The PDK used here is IHP SG13G2 with a modified .lib file: the timing, capacitance and power values were changed, while the .lef, .gds and wire RC files are unchanged. All results below are for the modified .lib, and differ from what the original PDK gives.

### src/rtl/axi_sram_slave.sv
// Single-beat AXI responder in front of a synchronous single-port SRAM.
// AW/W/B/AR/R target; one FSM serialises accesses; SLVERR on bad wlast/address.
module axi_sram_slave #(
  parameter int SRAM_AW = 16
) (
  input  logic               clk,
  input  logic               resetn,
  input  logic [31:0]        awaddr,
  input  logic               awvalid,
  output logic               awready,
  input  logic [31:0]        wdata,
  input  logic [3:0]         wstrb,
  input  logic               wlast,
  input  logic               wvalid,
  output logic               wready,
  output logic [1:0]         bresp,
  output logic               bvalid,
  input  logic               bready,
  input  logic [31:0]        araddr,
  input  logic               arvalid,
  output logic               arready,
  output logic [31:0]        rdata,
  output logic [1:0]         rresp,
  output logic               rlast,
  output logic               rvalid,
  input  logic               rready,
  output logic               sram_en,
  output logic [3:0]         sram_we,
  output logic [SRAM_AW-1:0] sram_addr,
  output logic [31:0]        sram_wdata,
  input  logic [31:0]        sram_rdata
);

  localparam logic [1:0] OKAY   = 2'b00;
  localparam logic [1:0] SLVERR = 2'b10;

  typedef enum logic [2:0] {
    IDLE, WR, BRESP, RD, RCAP, RRESP
  } state_t;

  state_t state;

  logic               aw_held;
  logic               w_held;
  logic [SRAM_AW-1:0] aw_word;
  logic               aw_oor;
  logic [31:0]        wdata_q;
  logic [3:0]         wstrb_q;
  logic               wlast_q;
  logic               ar_err;

  logic               idle;
  logic               aw_hs;
  logic               w_hs;
  logic               ar_hs;
  logic               wr_go;
  logic               wr_ok;
  logic               ar_oor;
  logic [SRAM_AW-1:0] e_word;
  logic               e_oor;
  logic [31:0]        e_data;
  logic [3:0]         e_strb;
  logic               e_last;
  logic               unused_addr_bits;

  assign unused_addr_bits = ^{awaddr[1:0], araddr[1:0]};

  // Readies are gated by resetn so they read 0 while reset is held.
  assign idle    = resetn & (state == IDLE);
  assign awready = idle & ~aw_held;
  assign wready  = idle & ~w_held;
  // Writes win: no read while any write beat is held or offered.
  assign arready = idle & ~aw_held & ~w_held
                 & ~awvalid & ~wvalid;

  assign aw_hs = awvalid & awready;
  assign w_hs  = wvalid & wready;
  assign ar_hs = arvalid & arready;

  // Same-edge handshakes bypass the holding registers.
  assign e_word = aw_hs ? awaddr[SRAM_AW+1:2] : aw_word;
  assign e_oor  = aw_hs ? |awaddr[31:SRAM_AW+2] : aw_oor;
  assign e_data = w_hs ? wdata : wdata_q;
  assign e_strb = w_hs ? wstrb : wstrb_q;
  assign e_last = w_hs ? wlast : wlast_q;

  assign wr_go  = (aw_held | aw_hs) & (w_held | w_hs);
  assign wr_ok  = e_last & ~e_oor;
  assign ar_oor = |araddr[31:SRAM_AW+2];

  always_ff @(posedge clk or negedge resetn) begin
    if (!resetn) begin
      state      <= IDLE;
      aw_held    <= 1'b0;
      w_held     <= 1'b0;
      aw_word    <= '0;
      aw_oor     <= 1'b0;
      wdata_q    <= '0;
      wstrb_q    <= '0;
      wlast_q    <= 1'b0;
      ar_err     <= 1'b0;
      bvalid     <= 1'b0;
      bresp      <= OKAY;
      rvalid     <= 1'b0;
      rlast      <= 1'b0;
      rresp      <= OKAY;
      rdata      <= '0;
      sram_en    <= 1'b0;
      sram_we    <= '0;
      sram_addr  <= '0;
      sram_wdata <= '0;
    end else begin
      sram_en <= 1'b0;
      sram_we <= '0;
      unique case (state)
        IDLE: begin
          if (aw_hs) begin
            aw_held <= 1'b1;
            aw_word <= awaddr[SRAM_AW+1:2];
            aw_oor  <= |awaddr[31:SRAM_AW+2];
          end
          if (w_hs) begin
            w_held  <= 1'b1;
            wdata_q <= wdata;
            wstrb_q <= wstrb;
            wlast_q <= wlast;
          end
          // SRAM strobes are registered, so they are
          // loaded on the edge that enters WR/RD.
          if (wr_go) begin
            state      <= WR;
            sram_en    <= wr_ok;
            sram_we    <= wr_ok ? e_strb : 4'h0;
            sram_addr  <= e_word;
            sram_wdata <= e_data;
            bresp      <= wr_ok ? OKAY : SLVERR;
          end else if (ar_hs) begin
            state     <= RD;
            ar_err    <= ar_oor;
            sram_en   <= ~ar_oor;
            sram_addr <= araddr[SRAM_AW+1:2];
          end
        end
        WR: begin
          aw_held <= 1'b0;
          w_held  <= 1'b0;
          bvalid  <= 1'b1;
          state   <= BRESP;
        end
        BRESP: begin
          if (bready) begin
            bvalid <= 1'b0;
            state  <= IDLE;
          end
        end
        RD: begin
          state <= RCAP;
        end
        RCAP: begin
          rdata  <= ar_err ? 32'h0 : sram_rdata;
          rresp  <= ar_err ? SLVERR : OKAY;
          rvalid <= 1'b1;
          rlast  <= 1'b1;
          state  <= RRESP;
        end
        RRESP: begin
          if (rready) begin
            rvalid <= 1'b0;
            rlast  <= 1'b0;
            state  <= IDLE;
          end
        end
        default: state <= IDLE;
      endcase
    end
  end

endmodule

### config.mk
export PLATFORM = ihp-sg13g2
export DESIGN_NAME = axi_sram_slave
export DESIGN_NICKNAME = d
export VERILOG_FILES = /design/src/rtl/axi_sram_slave.sv
export SDC_FILE = /design/constraint.sdc
export NUM_CORES = 1
export LEC_CHECK = 0
export ABC_AREA = 1
export BUFFER_PORTS_ARGS = -buffer_cell sg13g2_buf_4
export CORE_ASPECT_RATIO = 1.2
export CORE_MARGIN = 30
export CORE_UTILIZATION = 46
export CTS_CLUSTER_SIZE = 4
export DETAILED_ROUTE_END_ITERATION = 8
export GPL_TIMING_DRIVEN = 0
export LIB_FILES = /design/modified/sg13g2_stdcell_typ_1p20V_25C.lib
export PLACE_DENSITY = 0.78
export SYNTH_ARGS = -nofsm -noshare
export SYNTH_HDL_FRONTEND = slang
export SYNTH_SLANG_ARGS = --single-unit
### constraint.sdc
create_clock -name clk -period 1.85 [get_ports clk]
set_input_delay 0.37 -clock clk [delete_from_list [all_inputs] [get_ports clk]]
set_output_delay 0.37 -clock clk [all_outputs]
set_load 0.02 [all_outputs]
### ihp-sg13g2_excerpts/config.mk
# From ihp-sg13g2/config.mk (excerpt)
# The design's config.mk overrides what is set with ?=.
export DONT_USE_CELLS += \
sg13g2_lgcp_1 \
sg13g2_sighold \
sg13g2_slgcp_1 \
sg13g2_dfrbp_2
export CORE_MARGIN ?= 17.5
export PLACE_DENSITY ?= 0.65
export MIN_ROUTING_LAYER    ?= Metal2
export MAX_ROUTING_LAYER    ?= Metal5
### ihp-sg13g2_excerpts/tech.lef
# From ihp-sg13g2/lef/sg13g2_tech.lef (excerpt)
LAYER Metal2
  TYPE ROUTING ;
  DIRECTION VERTICAL ;
  PITCH 0.48 ;
  WIDTH 0.20 ;
END Metal2
LAYER Metal3
  TYPE ROUTING ;
  DIRECTION HORIZONTAL ;
  PITCH 0.42 ;
  WIDTH 0.20 ;
END Metal3
LAYER Metal4
  TYPE ROUTING ;
  DIRECTION VERTICAL ;
  PITCH 0.48 ;
  WIDTH 0.20 ;
END Metal4
LAYER Metal5
  TYPE ROUTING ;
  DIRECTION HORIZONTAL ;
  PITCH 0.42 ;
  WIDTH 0.20 ;
END Metal5
# From ihp-sg13g2/lef/sg13g2_stdcell.lef (excerpt)
SITE CoreSite
  CLASS CORE ;
  SIZE 0.48 BY 3.78 ;
END CoreSite
### ihp-sg13g2_excerpts/setRC.tcl
# From ihp-sg13g2/setRC.tcl (excerpt)
# kohm/um and pF/um, for estimates until the routed wires are extracted.
set_layer_rc -layer Metal2 -resistance 2.53519E-03 -capacitance 1.69121E-04
set_layer_rc -layer Metal3 -resistance 1.54329E-03 -capacitance 1.82832E-04
set_layer_rc -layer Metal4 -resistance 6.31424E-04 -capacitance 1.66454E-04
set_layer_rc -layer Metal5 -resistance 6.84051E-04 -capacitance 8.57431E-05
set_wire_rc -signal -resistance 2.07259E-03 -capacitance 1.73072E-04
set_wire_rc -clock -resistance 2.48603E-03 -capacitance 1.44812E-04
### ihp-sg13g2_excerpts/modified/cells.lib
/* modified .lib (not the original values) */
/* An excerpt, not the whole library; the values are the modified ones that the flow read. It holds,
   for a selection of cell families, the type with the most instances after synthesis (run 1). It
   also covers part of the worst setup path after synthesis (run 1). Delay tables are given for some
   arcs of that path, cut to the rows and columns near its slews and loads. Where several tables fit
   an arc's edges, the slowest sets its delay; tables that set no delay on this path are left out.
   The other tables are samples, cut to their first index points. Other cells, attributes and tables
   are omitted. */
/* /design/modified/sg13g2_stdcell_typ_1p20V_25C.lib (modified) */
library (sg13g2_stdcell_typ_1p20V_25C) {
  delay_model : table_lookup;
  capacitive_load_unit (1,pf);
  leakage_power_unit : "1pW";
  time_unit : "1ns";
  voltage_unit : "1V";
  input_threshold_pct_fall : 50;
  input_threshold_pct_rise : 50;
  nom_voltage : 1.2;
  output_threshold_pct_fall : 50;
  output_threshold_pct_rise : 50;
  slew_lower_threshold_pct_fall : 20;
  slew_lower_threshold_pct_rise : 20;
  slew_upper_threshold_pct_fall : 80;
  slew_upper_threshold_pct_rise : 80;
  power_lut_template (POWER_7x7ds1) {
    variable_1 : input_transition_time;
    variable_2 : total_output_net_capacitance;
  }
  lu_table_template (TIMING_DELAY_7x7ds1) {
    variable_1 : input_net_transition;
    variable_2 : total_output_net_capacitance;
  }
  power_lut_template (passive_POWER_7x1ds1) {
    variable_1 : input_transition_time;
  }
  cell (sg13g2_a21oi_1) {
    area : 9.072;
    cell_leakage_power : 46.9356;
    pin (Y) {
      direction : "output";
      function : "!((A1*A2)+B1)";
      max_capacitance : 0.3;
      timing () {
        related_pin : "A1";
        timing_sense : negative_unate;
        timing_type : combinational;
        cell_fall (TIMING_DELAY_7x7ds1) {
          index_1 ("0.174, 0.3294");
          index_2 ("0.001, 0.0234, 0.039");
          values ( \
            "0.0938156, 0.230295, 0.303949", \
            "0.121095, 0.293492, 0.379282" \
          );
        }
      }
      timing () {
        related_pin : "B1";
        timing_sense : negative_unate;
        timing_type : combinational;
        when : "(A1 * !A2)";
        cell_rise (TIMING_DELAY_7x7ds1) {
          index_1 ("0.0186, 0.0966");
          index_2 ("0.001, 0.0234");
          values ( \
            "0.0477919, 0.192113", \
            "0.0771921, 0.230169" \
          );
        }
      }
      internal_power () {
        related_pin : "B1";
        rise_power (POWER_7x7ds1) {
          index_1 ("0.0186, 0.0966, 0.174");
          index_2 ("0.001, 0.0234");
          values ( \
            "0.00205045, 0.00245955", \
            "0.0019961, 0.00223201", \
            "0.0021369, 0.00216202" \
          );
        }
      }
    }
    pin (A1) {
      direction : "input";
      capacitance : 0.00316462;
      rise_capacitance : 0.00313522;
      fall_capacitance : 0.00319402;
    }
    pin (A2) {
      direction : "input";
      capacitance : 0.00320196;
      rise_capacitance : 0.00325061;
      fall_capacitance : 0.00315332;
    }
    pin (B1) {
      direction : "input";
      capacitance : 0.0030222;
      rise_capacitance : 0.00309624;
      fall_capacitance : 0.00294818;
    }
  }
  cell (sg13g2_buf_2) {
    area : 9.072;
    cell_leakage_power : 83.5107;
    pin (X) {
      direction : "output";
      function : "A";
      max_capacitance : 0.6;
    }
    pin (A) {
      direction : "input";
      capacitance : 0.0024883;
      rise_capacitance : 0.00252985;
      fall_capacitance : 0.00244674;
    }
  }
  cell (sg13g2_buf_4) {
    area : 14.5152;
    pin (X) {
      direction : "output";
      function : "A";
      max_capacitance : 1.2;
      timing () {
        related_pin : "A";
        timing_sense : positive_unate;
        timing_type : combinational;
        cell_fall (TIMING_DELAY_7x7ds1) {
          index_1 ("0.0186, 0.0966");
          index_2 ("0.001, 0.0936, 0.156");
          values ( \
            "0.0942913, 0.191235, 0.244709", \
            "0.150766, 0.249233, 0.302944" \
          );
        }
      }
    }
    pin (A) {
      direction : "input";
      capacitance : 0.00351704;
      rise_capacitance : 0.00366624;
      fall_capacitance : 0.00336785;
    }
  }
  cell (sg13g2_dfrbpq_1) {
    area : 48.9888;
    cell_leakage_power : 336.941;
    pin (Q) {
      direction : "output";
      function : "IQ";
      max_capacitance : 0.3;
      timing () {
        related_pin : "CLK";
        timing_sense : non_unate;
        timing_type : rising_edge;
        cell_fall (TIMING_DELAY_7x7ds1) {
          index_1 ("0.0186, 0.0966");
          index_2 ("0.0234, 0.039");
          values ( \
            "0.269762, 0.314413", \
            "0.31844, 0.363268" \
          );
        }
      }
    }
    pin (CLK) {
      direction : "input";
      capacitance : 0.00271429;
      rise_capacitance : 0.00290996;
      fall_capacitance : 0.002486;
      internal_power () {
        rise_power (passive_POWER_7x1ds1) {
          index_1 ("0.0186, 0.0966, 0.174");
          values ( \
            "0.00839557, 0.00810198, 0.00812204" \
          );
        }
      }
    }
    pin (D) {
      direction : "input";
      capacitance : 0.00139123;
      rise_capacitance : 0.00138134;
      fall_capacitance : 0.00140113;
    }
    pin (RESET_B) {
      direction : "input";
      capacitance : 0.00498493;
      rise_capacitance : 0.00499466;
      fall_capacitance : 0.00497681;
    }
    ff (IQ,IQN) {
      clear : "RESET_B'";
      clocked_on : "CLK";
      next_state : "D";
    }
  }
  cell (sg13g2_inv_1) {
    area : 5.4432;
    cell_leakage_power : 25.2013;
    pin (Y) {
      direction : "output";
      function : "!(A)";
      max_capacitance : 0.3;
      timing () {
        related_pin : "A";
        timing_sense : negative_unate;
        timing_type : combinational;
        cell_fall (TIMING_DELAY_7x7ds1) {
          index_1 ("0.0186, 0.0966");
          index_2 ("0.001, 0.0234, 0.039");
          values ( \
            "0.0258489, 0.0937927, 0.13859", \
            "0.0515895, 0.153205, 0.202127" \
          );
        }
      }
    }
    pin (A) {
      direction : "input";
      capacitance : 0.00401443;
      rise_capacitance : 0.00408688;
      fall_capacitance : 0.00394199;
    }
  }
  cell (sg13g2_nand2_1) {
    area : 7.2576;
    cell_leakage_power : 52.8096;
    pin (Y) {
      direction : "output";
      function : "!(A*B)";
      max_capacitance : 0.3;
    }
    pin (A) {
      direction : "input";
      capacitance : 0.0034054;
      rise_capacitance : 0.00345462;
      fall_capacitance : 0.00335618;
    }
    pin (B) {
      direction : "input";
      capacitance : 0.00351418;
      rise_capacitance : 0.00365332;
      fall_capacitance : 0.00337504;
    }
  }
  cell (sg13g2_nand2_2) {
    area : 10.8864;
    pin (Y) {
      direction : "output";
      function : "!(A*B)";
      max_capacitance : 0.6;
      timing () {
        related_pin : "A";
        timing_sense : negative_unate;
        timing_type : combinational;
        cell_fall (TIMING_DELAY_7x7ds1) {
          index_1 ("0.0966, 0.174");
          index_2 ("0.001, 0.0468, 0.078");
          values ( \
            "0.0661833, 0.231044, 0.32258", \
            "0.0822248, 0.279946, 0.377098" \
          );
        }
      }
    }
    pin (A) {
      direction : "input";
      capacitance : 0.00659811;
      rise_capacitance : 0.00670738;
      fall_capacitance : 0.00648886;
    }
    pin (B) {
      direction : "input";
      capacitance : 0.00674149;
      rise_capacitance : 0.00702373;
      fall_capacitance : 0.00645926;
    }
  }
  cell (sg13g2_nor2_2) {
    area : 10.8864;
    pin (Y) {
      direction : "output";
      function : "!(A+B)";
      max_capacitance : 0.3;
      timing () {
        related_pin : "A";
        timing_sense : negative_unate;
        timing_type : combinational;
        cell_rise (TIMING_DELAY_7x7ds1) {
          index_1 ("0.0186, 0.0966, 0.174");
          index_2 ("0.001, 0.0234, 0.039, 0.0648");
          values ( \
            "0.0594858, 0.160367, 0.228856, 0.341624", \
            "0.0947194, 0.206716, 0.276407, 0.389814", \
            "0.112632, 0.242702, 0.316458, 0.432123" \
          );
        }
      }
    }
    pin (A) {
      direction : "input";
      capacitance : 0.00673185;
      rise_capacitance : 0.00667882;
      fall_capacitance : 0.00678489;
    }
    pin (B) {
      direction : "input";
      capacitance : 0.00650101;
      rise_capacitance : 0.0066713;
      fall_capacitance : 0.00633071;
    }
  }
  cell (sg13g2_nor2b_1) {
    area : 9.072;
    cell_leakage_power : 80.76;
    pin (Y) {
      direction : "output";
      function : "!(A+!B_N)";
      max_capacitance : 0.3;
      internal_power () {
        related_pin : "B_N";
        rise_power (POWER_7x7ds1) {
          index_1 ("0.0186, 0.0966, 0.174");
          index_2 ("0.001, 0.0234, 0.039");
          values ( \
            "0.00366731, 0.00380789, 0.00379785", \
            "0.00358357, 0.00376351, 0.00384225", \
            "0.00355554, 0.00372081, 0.00372655" \
          );
        }
      }
    }
    pin (A) {
      direction : "input";
      capacitance : 0.00339124;
      rise_capacitance : 0.00347696;
      fall_capacitance : 0.00330551;
    }
    pin (B_N) {
      direction : "input";
      capacitance : 0.00262848;
      rise_capacitance : 0.00266351;
      fall_capacitance : 0.00259346;
    }
  }
  cell (sg13g2_o21ai_1) {
    area : 9.072;
    cell_leakage_power : 89.9144;
    pin (Y) {
      direction : "output";
      function : "!((A1+A2)*B1)";
      max_capacitance : 0.3;
      timing () {
        related_pin : "A1";
        timing_sense : negative_unate;
        timing_type : combinational;
        cell_rise (TIMING_DELAY_7x7ds1) {
          index_1 ("0.0186, 0.0966, 0.174");
          index_2 ("0.001, 0.0234, 0.039");
          values ( \
            "0.0875624, 0.292951, 0.433589", \
            "0.124906, 0.335402, 0.47641", \
            "0.149188, 0.371732, 0.513257" \
          );
        }
      }
    }
    pin (A1) {
      direction : "input";
      capacitance : 0.00438302;
      rise_capacitance : 0.00450343;
      fall_capacitance : 0.0042626;
    }
    pin (A2) {
      direction : "input";
      capacitance : 0.00434278;
      rise_capacitance : 0.0045858;
      fall_capacitance : 0.00409976;
    }
    pin (B1) {
      direction : "input";
      capacitance : 0.00417252;
      rise_capacitance : 0.00428951;
      fall_capacitance : 0.00405553;
    }
  }
  cell (sg13g2_or2_1) {
    area : 9.072;
    cell_leakage_power : 50.5538;
    pin (X) {
      direction : "output";
      function : "(A+B)";
      max_capacitance : 0.3;
      timing () {
        related_pin : "A";
        timing_sense : positive_unate;
        timing_type : combinational;
        cell_rise (TIMING_DELAY_7x7ds1) {
          index_1 ("0.0186, 0.0966");
          index_2 ("0.001, 0.0234");
          values ( \
            "0.0772224, 0.167607", \
            "0.128137, 0.219238" \
          );
        }
      }
    }
    pin (A) {
      direction : "input";
      capacitance : 0.00241938;
      rise_capacitance : 0.00241011;
      fall_capacitance : 0.00242863;
    }
    pin (B) {
      direction : "input";
      capacitance : 0.00225118;
      rise_capacitance : 0.00230198;
      fall_capacitance : 0.00220036;
    }
  }
  cell (sg13g2_tielo) {
    area : 7.2576;
    cell_leakage_power : 32.9734;
    pin (L_LO) {
      direction : "output";
      function : "0";
    }
  }
}
The following results are with the modified .lib, not the original.
# Word-level counts from Yosys, hierarchy flattened
# Cells that the tools add are included.
word_totals:
  regBits: 151
  elab_cells: 92
  out_inout_bits: 95
  in_bits: 140
classes:
  eq_ne: 10
  n_bitwise: 20
  reduce_logical: 15
  n_mux: 29
op_table:
  columns: ["op", "count"]
  rows:
  - ["$mux W32", 2]
  - ["$mux W16", 3]
  - ["$reduce_or A14 Y1", 2]
  - ["$pmux W3 S6", 1]
  - ["$mux W4", 4]
  - ["$mux W3", 4]
  - ["$reduce_and A2 Y1", 6]
  - ["$and A1 B1 Y1", 11]
  - ["$mux W1", 9]
  - ["$ne A2 B2 Y1 const B", 4]
  - ["$pmux W1 S2", 4]
  - ["$reduce_bool A2 Y1", 4]
  - ["$not A1 Y1", 7]
  - ["$eq A3 B2 Y1 const B", 2]
  - ["$eq A3 B3 Y1 const B", 2]
  - ["$reduce_and A3 Y1", 2]
  - ["$mux W2", 2]
  - ["$eq A3 B1 Y1 const B", 1]
  - ["$logic_not A3 Y1", 1]
  - ["$ne A3 B3 Y1 const B", 1]
  - ["$or A1 B1 Y1", 2]

# Logic depth before layout (Yosys ltp)
# Gate-level depths: netlist (run 1).
depth:
  depth_word: 10
  mapped_depth: 11
  ltp_nobuf: 10

# Worst setup path after synthesis (run 1)
# OpenSTA, ideal clock, no wires.
synth_timing:
  path_type: "reg2reg"
  from: "reg state[0]"
  to: "reg sram_addr[10]"
  path_slack_ns: 0.004
  path_stages_with_launch: 12
  arrival_time_ns: 1.685
  setup_ns: 0.160
  n_path_buf: 2
  synth_period_minus_slack_ns: 1.846
  t_required_ns: 1.690
  cell_sequence: "dfrbpq_1 > nor2_2 > nand2_2 > nor2b_2 > a21oi_2 > nor2_2 > a21oi_1 > buf_4 > buf_4 > nand2b_1 > inv_1 > a21oi_1"
synth_between:
  elab_chain_len: 9
  word_cells_on_any_way: 17
  classes_between: "mux (2); bitwise (12); reduce/logical (3)"
synth_rtl:
  columns: ["item", "line_no", "rtl"]
  rows:
  - ["start: declaration", "41", "state_t state;"]
  - ["start signal: assignment", "93", "state <= IDLE;"]
  - ["start signal: assignment", "131", "state <= WR;"]
  - ["start signal: assignment", "138", "state <= RD;"]
  - ["$logic_not A3 Y1 *", "69, 115", null]
  - ["$and A1 B1 Y1", "69", "assign idle = resetn & (state == IDLE);"]
  - ["$and A1 B1 Y1", "70, 73", null]
  - ["$and A1 B1 Y1", "73", "assign arready = idle & ~aw_held & ~w_held"]
  - ["$and A1 B1 Y1 (2 in a row)", "74", "& ~awvalid & ~wvalid;"]
  - ["$and A1 B1 Y1", "78", "assign ar_hs = arvalid & arready;"]
  - ["$reduce_bool A2 Y1 (no source line)", null, null]
  - ["$reduce_and A2 Y1 (no source line)", null, null]
  - ["end signal: assignment", "134", "sram_addr <= e_word;"]
  - ["end signal: assignment", "141", "sram_addr <= araddr[SRAM_AW+1:2];"]
  - ["end: declaration", "29", "output logic [SRAM_AW-1:0] sram_addr,"]
# Every way passes the cells marked *; elsewhere a longest branch is shown, timed or not.
# A chain may end at the register's enable or synchronous reset.

# Worst setup path in the final report (run 1)
layout_timing:
  from: "reg state[0]"
  to: "reg sram_wdata[28]"
layout_between:
  elab_chain_len: 7
  word_cells_on_any_way: 11
  classes_between: "mux (1); bitwise (8); reduce/logical (2)"
layout_rtl:
  columns: ["item", "line_no", "rtl"]
  rows:
  - ["$logic_not A3 Y1 *", "69, 115", null]
  - ["$and A1 B1 Y1", "69", null]
  - ["$and A1 B1 Y1 (on tied branches)", "70, 71", null]
  - ["$and A1 B1 Y1 (on tied branches)", "76, 77", null]
  - ["$or A1 B1 Y1", "87", "assign wr_go = (aw_held | aw_hs) & (w_held | w_hs);"]
  - ["$and A1 B1 Y1", "87", null]
  - ["$reduce_and A2 Y1 (no source line)", null, null]
  - ["end signal: assignment", "135", "sram_wdata <= e_data;"]
  - ["end: declaration", "30", "output logic [31:0] sram_wdata,"]
# Marks and branches as above.

# The excerpt's cells in the synthesized netlist (run 1)
synth_cells_by_type:
  columns: ["cell", "count", "area_um2"]
  rows:
  - ["dfrbpq_1", 149, 7299.3]
  - ["a21oi_1", 140, 1270.1]
  - ["inv_1", 89, 484.4]
  - ["nor2b_1", 86, 780.2]
  - ["nand2_1", 18, 130.6]
  - ["buf_2", 14, 127.0]
  - ["nand2_2", 3, 32.7]
  - ["nor2_2", 3, 32.7]
  - ["buf_4", 2, 29.0]
  - ["o21ai_1", 2, 18.1]
  - ["or2_1", 1, 9.1]
  - ["tielo", 1, 7.3]
  - ["other types (17)", 140, 1380.7]
  - ["all cells", 648, 11601.2]

# Slew, load and delay along the worst setup path after synthesis (run 1)
# OpenSTA, ideal clock, no wires.
synth_path_start:
  path_type: "reg2reg"
  launch_clock_arrival_ns: 0.0000
synth_arcs:
  columns: ["cell", "pins", "edge_in_out", "input_transition_ns", "fanout", "load_pF", "cell_delay_ns", "t_out_ns"]
  rows:
  - ["dfrbpq_1", "CLK to Q", "rise to fall", 0.0000, 5, 0.0241, 0.2600, 0.2600]
  - ["nor2_2", "A to Y", "fall to rise", 0.1041, 3, 0.0138, 0.1615, 0.4216]
  - ["nand2_2", "A to Y", "rise to fall", 0.1293, 4, 0.0186, 0.1415, 0.5631]
  - ["nor2b_2", "A to Y", "fall to rise", 0.1129, 3, 0.0188, 0.1724, 0.7354]
  - ["a21oi_2", "A1 to Y", "rise to fall", 0.1619, 3, 0.0140, 0.1238, 0.8592]
  - ["nor2_2", "A to Y", "fall to rise", 0.0902, 7, 0.0240, 0.2058, 1.0650]
  - ["a21oi_1", "A1 to Y", "rise to fall", 0.1839, 1, 0.0034, 0.1102, 1.1752]
  - ["buf_4", "A to X", "fall to fall", 0.0742, 8, 0.0394, 0.1751, 1.3504]
  - ["buf_4", "A to X", "fall to fall", 0.0690, 10, 0.0343, 0.1660, 1.5163]
  - ["nand2b_1", "B to Y", "fall to rise", 0.0633, 1, 0.0041, 0.0699, 1.5862]
  - ["inv_1", "A to Y", "rise to fall", 0.0543, 1, 0.0030, 0.0449, 1.6311]
  - ["a21oi_1", "B1 to Y", "fall to rise", 0.0295, 1, 0.0014, 0.0544, 1.6855]
synth_path_end:
  arrival_time_ns: 1.6855
  t_required_ns: 1.6896
  path_slack_ns: 0.0041

The following results are with the modified .lib, not the original.
==> reports/metrics.yaml, run 1 <==
p_sw_mw: 4.54
std_cell_rows: 45
well_tap_count: 0
min_to: "rdata[20]$_DFFE_PN0P_"
hold_viol: 0
routed-via-count: 6345
ys_seq_area_share_pct: 62.9
pwr-share-seq_pct: 38.3
outcome: "complete, but fails checks"
crit_arrival_ps: 2770
reg2reg_depth: 15
wirelength_um: 38300
vias_per_cell: 5.83
dp_hpwl_um: 24500
cts_root_buffer: "buf_8"
p_int_mw: 9.41
reg2reg_from: "state[0]$_DFFE_PN0P_"
ir_drop_mv: 6.91
synth_comb_area_leader: "compound AO/OA/AOI/OAI gates"
path_clk_slew_ps: 40
synthSimpleGateAreaFrac_pct: 14.6
hold_path_depth: 2
layout_commonest_cell: "buf_4"
fin_skew_ps: 11.4
powerDensity_mw_per_mm2: 696
fin_crit_ps: 2340
ys_ff_latch: 149
slew_headroom_pct: 83.4
clock_path_buffers: 3
antenna_found_initial: 0
drv_slew: 0
die_h_um: 234
maxCapViolCount: 0
endpoint_kind: "flop"
drive_gt1_share_pct: 47.9
netlist_area_mm2: 0.0116
fanout_violations: 1
multiInputGateArea_mm2: 0.00408
seq_area_mm2: 0.00730
htreeDepth: 5
wl_per_cell_um: 35.2
num_antenna_cells: 0
clock_sinks: 149
pre_cts_ws_ps: -2000
synth_mux_area_share_pct: 0
routabilityCongestion: 0.602
p_clk_share_pct: 23.8
reg2reg_setup_slack_ps: -490
fmax_mhz: 427
finalPower_mw: 13.9
synth_cell_types: 29
cp.required_ps: 2270
post_synth_xor_area_fraction_pct: 0
rsz0062_at_grt: "true"
start_util_pct: 47.2
area_growth_pct: 72.7
hold_start: "sram_rdata[20]"
hold_class: "input pin to flop"
grt_overflow: 0
die_area_mm2: 0.0480
swShare_pct: 32.5
p_comb_share_pct: 37.9
failed_checks: "max-fanout violations, negative setup slack"
final_cell_mix: "230 x buf_4, 146 x dfrbpq_1, 88 x a21oi_2, 81 x inv_1, 81 x buf_1"
io_buffers: 227
ioPinCount: 235
first_pass_iters: 5
p_leak_nw: 291
clock_latency_ps: 590
tritoncts: "built"
cp-start-kind: "flop"
ant_nets: 0
fill_cells: 789
coreArea_mm2: 0.0246
grt_usage_pct: 9.68
remaining_drc_errors: 0
r2r-end: "sram_wdata[28]$_DFFE_PN0P_"
grt_pass1_wl_um: 51300
worstPathMaxFanout: 8
fin_setup_tns_ps: -41330
final_net_count: 1219
min_period_over_period_pct: 127
synth-compound-area-share_pct: 15.3
ys_warn_count: 1
syn-mean-instance-area_um2: 17.9
worstSetupPathType: "flop to flop"
critPathLaunch: "state[0]$_DFFE_PN0P_"
setup_violations: 145
cts_buffers: 49
die_x_um: 205
fin_ws_ps: -491
grt_pass1_vias: 6299
worst_pin_slew_ps: 415
grt_max_degree: 17
netlist_instances: 648
drt_iter0_markers: 381
-- area by class of cell --
class / count / area share [%]
multi-input combinational: 374 / 20.4
sequential: 149 / 36.5
timing repair buffer: 382 / 28.8
tie: 2 / 0.0724
buffer: 30 / 3.68
inverter: 91 / 2.63
clock buffer: 60 / 8.00
-- Yosys cell counts, drive strengths merged --
cell type / n / area share (%)
nand4: 1 / 0.094
a21oi: 142 / 11
nand2: 21 / 1.4
nor2: 53 / 3.4
a21o: 35 / 3.8
tielo: 1 / 0.063
a22oi: 1 / 0.094
buf: 33 / 2.8
dfrbpq: 149 / 63
o21ai: 2 / 0.16
or2: 1 / 0.078
nand3b: 2 / 0.22
nand2b: 17 / 1.4
nor4: 2 / 0.19
nor3: 6 / 0.66
nor2b: 87 / 6.8
inv: 91 / 4.3
nand3: 4 / 0.31
-- power by group through the flow --
stage               combinational, mW  sequential [mW]  clock [mW]
floorplan                        1.58             5.67           0
global placement                 3.57             5.27           0
detailed placement               3.75             5.29           0
CTS                              4.61             5.27        3.26
global route                     5.66             5.43        3.49
finish                           5.29             5.34        3.32
-- repair_timing --
item                                    4_1_cts  5_1_grt
hold endpoints to repair                      4       20
resized for setup                           221      100
endpoints found under the setup margin      140      145
hold buffers                                  4       20
cloned                                        0        0
pin swaps                                    13       13
setup buffers                                48       32
-- logic make-up after synthesis --
family          Yosys count
compound gates          180
buf+inv                 124
flops                   149
other cells               1
simple gates            194
-- critical path, cell delays in order (launching register included) --
cell      delay (ps)
dfrbpq_2         250
nor2_2           120
nand2_2          120
buf_2            160
nor2b_2          130
buf_1            180
a21oi_2          110
nor2_2           160
buf_2            190
nand2_2          120
inv_4             70
buf_16           150
buf_16           130
buf_2            140
nor2_2            70
a21oi_2           80
-- how the worst max path moves through the flow --
| stage | endpoint | cells after the start |
|---|---|---|
| floorplan | sram_addr[10]$_DFFE_PN0P_ | 11 |
| global placement | sram_wdata[4]$_DFFE_PN0P_ | 8 |
| detailed placement | sram_wdata[4]$_DFFE_PN0P_ | 14 |
| CTS | awready | 7 |
| global route | sram_wdata[23]$_DFFE_PN0P_ | 15 |
| finish | sram_wdata[28]$_DFFE_PN0P_ | 15 |
-- flip-flops by register name, summed over array words and instances, names as in the netlist --
register	count
ar_err	1
aw_held	1
aw_oor	1
aw_word	16
bresp	1
bvalid	1
rdata	32
rresp	1
rvalid	1
sram_addr	16
sram_en	1
sram_wdata	32
sram_we	4
state	3
w_held	1
wdata_q	32
wlast_q	1
wstrb_q	4
-- layer usage --
| metal | vias up | GRT usage, % | wire (um) |
|---|---|---|---|
| Metal1 | 3069 | - | - |
| Metal2 | 3052 | 24.3 | 20400 |
| Metal3 | 221 | 15.1 | 16400 |
| Metal4 | 3 | 0.367 | 1470 |
| Metal5 | - | 0 | 16 |
-- through the flow --
| step | cell area, um2 | util (%) | instances | hold slack, ps |
|---|---|---|---|---|
| final | 20000 | 81.5 | 1088 | 21.0 |
| after global routing | 20000 | 81.5 | 1088 | -19.4 |
| after CTS | 18800 | 76.7 | 1042 | 0.865 |
| after detailed placement | 15300 | 62.4 | 934 | 346 |
| after global placement | 14900 | 60.6 | 876 | 344 |
| after floorplan | 11600 | - | 649 | 329 |
(Power assumes the default switching activity.)
==> run 2, diff against run 1 <==
--- a/config.mk
+++ b/config.mk
@@ -9,12 +9,12 @@
 export BUFFER_PORTS_ARGS = -buffer_cell sg13g2_buf_4
 export CORE_ASPECT_RATIO = 1.2
 export CORE_MARGIN = 30
-export CORE_UTILIZATION = 46
+export CORE_UTILIZATION = 45
 export CTS_CLUSTER_SIZE = 4
 export DETAILED_ROUTE_END_ITERATION = 8
 export GPL_TIMING_DRIVEN = 0
 export LIB_FILES = /design/modified/sg13g2_stdcell_typ_1p20V_25C.lib
-export PLACE_DENSITY = 0.78
+export PLACE_DENSITY = 0.76
 export SYNTH_ARGS = -nofsm -noshare
 export SYNTH_HDL_FRONTEND = slang
 export SYNTH_SLANG_ARGS = --single-unit
The following results are with the modified .lib, not the original.
==> run 2 against run 1 <==
The run still ends with max-fanout violations, negative setup slack unresolved. Worst setup slack improved by 43 ps. Largest power group is now combinational cells. Critical endpoint is now sram_we[0]$_DFF_PN0_. Die area is 1.6% higher. Core utilization down 1.7 points.
==> reports/metrics.yaml, run 2 (synthesized netlist as in run 1, its figures left out) <==
rsz0062_at_grt: "true"
std_cell_rows: 46  # +2.2%
fmax_mhz: 435  # +1.9%
p_sw_mw: 4.55  # +0.33%
fill_cells: 852  # +8.0%
grt_pass1_vias: 6540  # +3.8%
routabilityCongestion: 0.613  # +1.9%
slew_headroom_pct: 80.8  # -2.6 points
ioPinCount: 235  # unchanged
cp-start-kind: "flop"
die_x_um: 207  # +0.78%
dp.cells: 934  # unchanged
num_antenna_cells: 0  # unchanged
hold_start: "sram_rdata[25]"
dp_hpwl_um: 24700  # +0.77%
critPathLaunch: "state[2]$_DFFE_PN0P_"
die_area_mm2: 0.0487  # +1.6%
p_int_mw: 9.45  # +0.43%
p_clk_share_pct: 23.6  # -0.2 points
start_util_pct: 45.7  # -1.5 points
reg2reg_setup_slack_ps: -450  # +40 ps
pwr-share-seq_pct: 38.2  # about the same
cts_buffers: 49  # unchanged
wirelength_um: 38700  # +0.99%
clock_path_buffers: 3  # unchanged
grt_pass1_wl_um: 53400  # +4.2%
io_buffers: 227  # unchanged
grt_overflow: 0  # unchanged
top_regs: "rdata x32, sram_wdata x32, wdata_q x32"
seq_area_mm2: 0.00730  # unchanged
finalPower_mw: 14.0  # +0.40%
hold_class: "input pin to flop"
setup_violations: 112  # -23%
layout_commonest_cell: "buf_4"
worstPathMaxFanout: 5  # -3
fin_ws_ps: -448  # +43.0 ps
fin_crit_ps: 2300  # -43.0 ps
fin_skew_ps: 15.9  # +4.47 ps
final_cell_mix: "229 x buf_4, 146 x dfrbpq_1, 92 x a21oi_2, 80 x inv_1, 71 x buf_1"
cp.required_ps: 2250  # -20 ps
first_pass_iters: 5  # unchanged
fanout_violations: 1  # unchanged
outcome: "complete, but fails checks"
die_h_um: 236  # +0.82%
htreeDepth: 5  # unchanged
crit_arrival_ps: 2700  # -70 ps
routed-via-count: 6220  # -2.0%
grt_max_degree: 17  # unchanged
vias_per_cell: 5.75  # -1.3%
tritoncts: "built"
pre_cts_ws_ps: -1840  # +168 ps
reg2reg_from: "state[2]$_DFFE_PN0P_"
area_growth_pct: 74.7
swShare_pct: 32.5  # about the same
grt_usage_pct: 10.1  # +0.40 points
coreArea_mm2: 0.0254  # +3.2%
wl_per_cell_um: 35.8  # +1.6%
drive_gt1_share_pct: 49.6  # +1.7 points
powerDensity_mw_per_mm2: 691  # -0.73%
endpoint_kind: "flop"
hold_viol: 0  # unchanged
holdWs_ps: 28.4  # +7.45 ps
failed_checks: "max-fanout violations, negative setup slack"
min_period_over_period_pct: 124  # -2.3 points
remaining_drc_errors: 0  # unchanged
worstSetupPathType: "flop to flop"
p_leak_nw: 314  # +7.8%
ir_drop_mv: 15.3  # +120%
multiInputGateArea_mm2: 0.00414  # +1.3%
final_net_count: 1212  # -0.57%
cts_root_buffer: "buf_8"
clock_latency_ps: 590  # about the same
well_tap_count: 0  # unchanged
drv_slew: 0  # unchanged
worst_pin_slew_ps: 481  # +66.0 ps
antenna_found_initial: 0  # unchanged
slowest_stage: "dfrbpq_2"
clock_sinks: 149  # unchanged
p_comb_share_pct: 38.2  # +0.3 points
maxCapViolCount: 0  # unchanged
path_clk_slew_ps: 40  # about the same
drt_iter0_markers: 377  # -1.0%
slowest_delay_ps: 280  # +30 ps
fin_setup_tns_ps: -28610  # +12720 ps
final_cells: 1081  # -0.64%
ant_nets: 0  # unchanged
cp_cell_sequence: "inv_1 > nand2_2 > nor2b_2 > nand2b_2 > buf_8 > buf_8 > nor2_2 > buf_8 > nand2_2 > a21oi_2 > nand2_2 > nor2_2"
## run 2: changes by cell type in the layout (fill, tap and decap cells not counted), moves of 5 or more
| cell | change |
|---|---|
| buf_1 | -10 |
| buf_2 | -5 |
| nor2b_1 | -5 |
| nor2b_2 | +5 |
| buf_16 | +5 |
## run 2: area by class of cell
type	count	share of cell area, %
inverters	91	2.60
clock buffers	60	7.91
multi-input cells	374	20.4
tie cells	2	0.0716
flip-flops and latches	149	36.0
plain buffers	31	3.95
repair buffers	374	29.0
## run 2: routing by layer
layer	routed length (um)	global-route usage [%]	vias up
Metal3	16900	15.6	146
Metal5	0	0	-
Metal2	20700	25.6	3013
Metal1	-	-	3061
Metal4	1120	0.127	0
## run 2: metrics by stage
step,utilization [%],instance area (um2)
CTS,76.5,19400
global route,79.9,20300
finish,79.9,20300
detailed placement,60.4,15300
global placement,58.7,14900
floorplan,-,11600
## run 2: timing repair
item                                    4_1_cts  5_1_grt
gates resized for setup                     267       82
endpoints found under the setup margin      142      145
hold buffers                                  6       20
setup buffers                                66       19
pin swaps                                    58       17
endpoints found under the hold margin         6       20
## run 2: worst paths after layout
kind                                                    to  cells past startpoint
worst max register to register        sram_we[0]$_DFF_PN0_                     12
worst max-delay path                  sram_we[0]$_DFF_PN0_                     12
min in group asynchronous             state[2]$_DFFE_PN0P_                      1
max in group asynchronous       sram_wdata[31]$_DFFE_PN0P_                      4
worst min register to register      aw_word[0]$_DFFE_PN0P_                      2
worst min-delay path                 rdata[25]$_DFFE_PN0P_                      2
## run 2: power by group through the flow
| stage | Combinational [mW] | Clock [mW] | Sequential, mW |
|---|---|---|---|
| after floorplan | 1.58 | 0 | 5.67 |
| after global routing | 5.75 | 3.46 | 5.43 |
| after CTS | 4.82 | 3.27 | 5.28 |
| after detailed placement | 3.75 | 0 | 5.27 |
| after global placement | 3.58 | 0 | 5.26 |
| final | 5.35 | 3.31 | 5.34 |
## run 2: worst max-delay path, delay by kind of cell (launching register included)
family          cells  cell delay, ps
compound gates      1             120
buf+inv             4             600
simple gates        7            1120
flops               1             280
==> run 3, diff against run 2 <==
--- a/config.mk
+++ b/config.mk
@@ -9,12 +9,11 @@
 export BUFFER_PORTS_ARGS = -buffer_cell sg13g2_buf_4
 export CORE_ASPECT_RATIO = 1.2
 export CORE_MARGIN = 30
-export CORE_UTILIZATION = 45
+export CORE_UTILIZATION = 30
 export CTS_CLUSTER_SIZE = 4
 export DETAILED_ROUTE_END_ITERATION = 8
 export GPL_TIMING_DRIVEN = 0
 export LIB_FILES = /design/modified/sg13g2_stdcell_typ_1p20V_25C.lib
-export PLACE_DENSITY = 0.76
 export SYNTH_ARGS = -nofsm -noshare
 export SYNTH_HDL_FRONTEND = slang
 export SYNTH_SLANG_ARGS = --single-unit
The following results are with the modified .lib, not the original.
==> run 3 against run 2 <==
The flow still finishes with violations (max-fanout violations, negative setup slack). Sequential power shrank 0.9%. Cell area up 3.4%. Count of clock-buffer cells in the layout unchanged. Worst hold slack improved by 5.1 ps. Die area up 35%. Worst setup slack better by 74 ps.
==> reports/metrics.yaml, run 3 (synthesized netlist as in run 1, its figures left out) <==
crit_arrival_ps: 2660  # -40 ps
endpoint_kind: "flop"
clock_path_buffers: 3  # unchanged
holdWs_ps: 33.5  # +5.05 ps
drv_slew: 0  # unchanged
slowest_stage: "nor2b_2"
path_clk_slew_ps: 40  # about the same
fin_setup_tns_ps: -21170  # +7440 ps
drive_gt1_share_pct: 47.1  # -2.5 points
cts_root_buffer: "buf_8"
grt_usage_pct: 7.11  # -3.0 points
outcome: "complete, but fails checks"
worst_pin_slew_ps: 400  # -81.4 ps
antenna_found_initial: 0  # unchanged
std_cell_rows: 56  # +22%
die_x_um: 240  # +16%
die_area_mm2: 0.0660  # +35%
num_antenna_cells: 0  # unchanged
top_regs: "rdata x32, sram_wdata x32, wdata_q x32"
grt_overflow: 0  # unchanged
area_growth_pct: 80.7
fin_skew_ps: 22.6  # +6.71 ps
maxCapViolCount: 0  # unchanged
ant_nets: 0  # unchanged
wl_per_cell_um: 33.3  # -7.1%
tritoncts: "built"
ioPinCount: 235  # unchanged
cts_buffers: 49  # unchanged
fmax_mhz: 450  # +3.3%
grt_pass1_vias: 6395  # -2.2%
min_period_over_period_pct: 120  # -4.0 points
wirelength_um: 37400  # -3.2%
powerDensity_mw_per_mm2: 663  # -4.0%
path_delay_family: "buffers and inverters"
setup_violations: 96  # -14%
clock_latency_ps: 600  # about the same
clock_sinks: 149  # unchanged
rsz0062_at_grt: "true"
remaining_drc_errors: 0  # unchanged
reg2reg_setup_slack_ps: -370  # +70 ps
drt_iter0_markers: 290  # -23%
grt_pass1_wl_um: 51600  # -3.4%
slowest_delay_ps: 240  # -40 ps
dp_hpwl_um: 26100  # +5.5%
coreArea_mm2: 0.0379  # +49%
die_h_um: 275  # +17%
failed_checks: "max-fanout violations, negative setup slack"
well_tap_count: 0  # unchanged
fin_ws_ps: -374  # +74.2 ps
ir_drop_mv: 10.2  # -33%
worstPathBufferInverterCount: 10  # +6
worstSetupPathType: "input pin to flop"
cp.required_ps: 2280  # +30 ps
p_leak_nw: 728  # +130%
routabilityCongestion: 0.599  # -2.3%
worstPathMaxFanout: 8  # +3
final_cells: 1126  # +4.2%
htreeDepth: 5  # unchanged
fin_crit_ps: 2220  # -74.2 ps
cp-start-kind: "input pin"
slew_headroom_pct: 84.1  # +3.2 points
start_util_pct: 30.6  # -15 points
hold_class: "input pin to flop"
final_net_count: 1257  # +3.7%
first_pass_iters: 4  # -1
grt_max_degree: 17  # unchanged
final_cell_mix: "232 x buf_4, 146 x dfrbpq_1, 80 x inv_1, 76 x buf_1, 75 x a21oi_2"
vias_per_cell: 5.47  # -4.9%
fanout_violations: 1  # unchanged
cp_cell_sequence: "buf_4 > buf_4 > buf_8 > buf_4 > nor2b_2 > buf_1 > a21oi_2 > nor2_2 > buf_1 > a21oi_2 > buf_8 > buf_16 > buf_16 > nand2b_1 > inv_1 > a21oi_1"
layout_commonest_cell: "buf_4"
dp.cells: 933  # -0.11%
routed-via-count: 6159  # -0.98%
cpMostUsedCell: "buf_4"
io_buffers: 227  # unchanged
hold_viol: 0  # unchanged
## run 3: cell count changes in the layout (fill, tap and decap cells not counted), moves of 3 or more
cell           before  now
nor2_2             32   25
buf_8              65   54
nor2b_2            18   30
a21oi_1            50   67
a21oi_2            92   75
buf_1              71   76
dlygate4sd3_1      26   61
buf_2              24   30
buf_16             50   57
buf_4             229  232
nor2_1             21   28
nor2b_1            69   57
## run 3: timing repair
action                                  CTS  global route
setup buffers                            51            67
hold endpoints to repair                 33            38
hold buffers                             33            28
endpoints found under the setup margin  149           144
pin swaps                                20            32
resized for setup                       220           128
## run 3: worst min-delay path, delay by kind of cell
family                 cells  cell delay, ps
buffers and inverters      2             130
AOI/OAI and AO/OA          1              80
## run 3: final cells by class
| type | count | area, um2 |
|---|---|---|
| buffer | 29 | 826 |
| tie | 2 | 14.5 |
| timing repair buffer | 421 | 6620 |
| fill | 1927 | 16900 |
| inverter | 91 | 526 |
| sequential | 149 | 7300 |
| multi-input combinational | 374 | 4070 |
| clock buffer | 60 | 1600 |
## run 3: worst paths after layout
path,start,endpoint,depth (start not counted)
max reg2reg,state[0]$_DFFE_PN0P_,sram_addr[15]$_DFFE_PN0P_,14
min in group asynchronous,resetn,wstrb_q[3]$_DFFE_PN0P_,2
max,resetn,sram_addr[15]$_DFFE_PN0P_,16
min reg2reg,aw_word[10]$_DFFE_PN0P_,aw_word[10]$_DFFE_PN0P_,2
min,wdata[4],wdata_q[4]$_DFFE_PN0P_,3
max in group asynchronous,resetn,wdata_q[0]$_DFFE_PN0P_,6
## run 3: report_power, final
group | total [mW] | internal (mW) | switching (mW)
registers | 5.29 | 4.83 | 0.458
clock network | 3.27 | 2.13 | 1.14
logic | 5.35 | 2.61 | 2.73
## run 3: layer usage
metal	part of all wire, %	wire (um)	vias up	global-route usage (%)
Metal3	44	16400	88	11.4
Metal5	0	0	-	0
Metal2	54	20400	2931	17.6
Metal4	1.7	621	0	0.0587
Metal1	-	-	3140	-
## run 3: through the flow
| stage | util, % | worst slack (ps) | area (um2) | total power [mW] |
|---|---|---|---|---|
| 4_1_cts | 51.7 | -341 | 19600 | 13.4 |
| 5_1_grt | 55.3 | -501 | 21000 | 14.6 |
| 3_3_place_gp | 39.3 | -1810 | 14900 | 8.91 |
| 2_1_floorplan | - | 4.12 | 11600 | 7.25 |
| 6_report | 55.3 | -374 | 21000 | 13.9 |
| 3_5_place_dp | 40.4 | -2000 | 15300 | 9.07 |
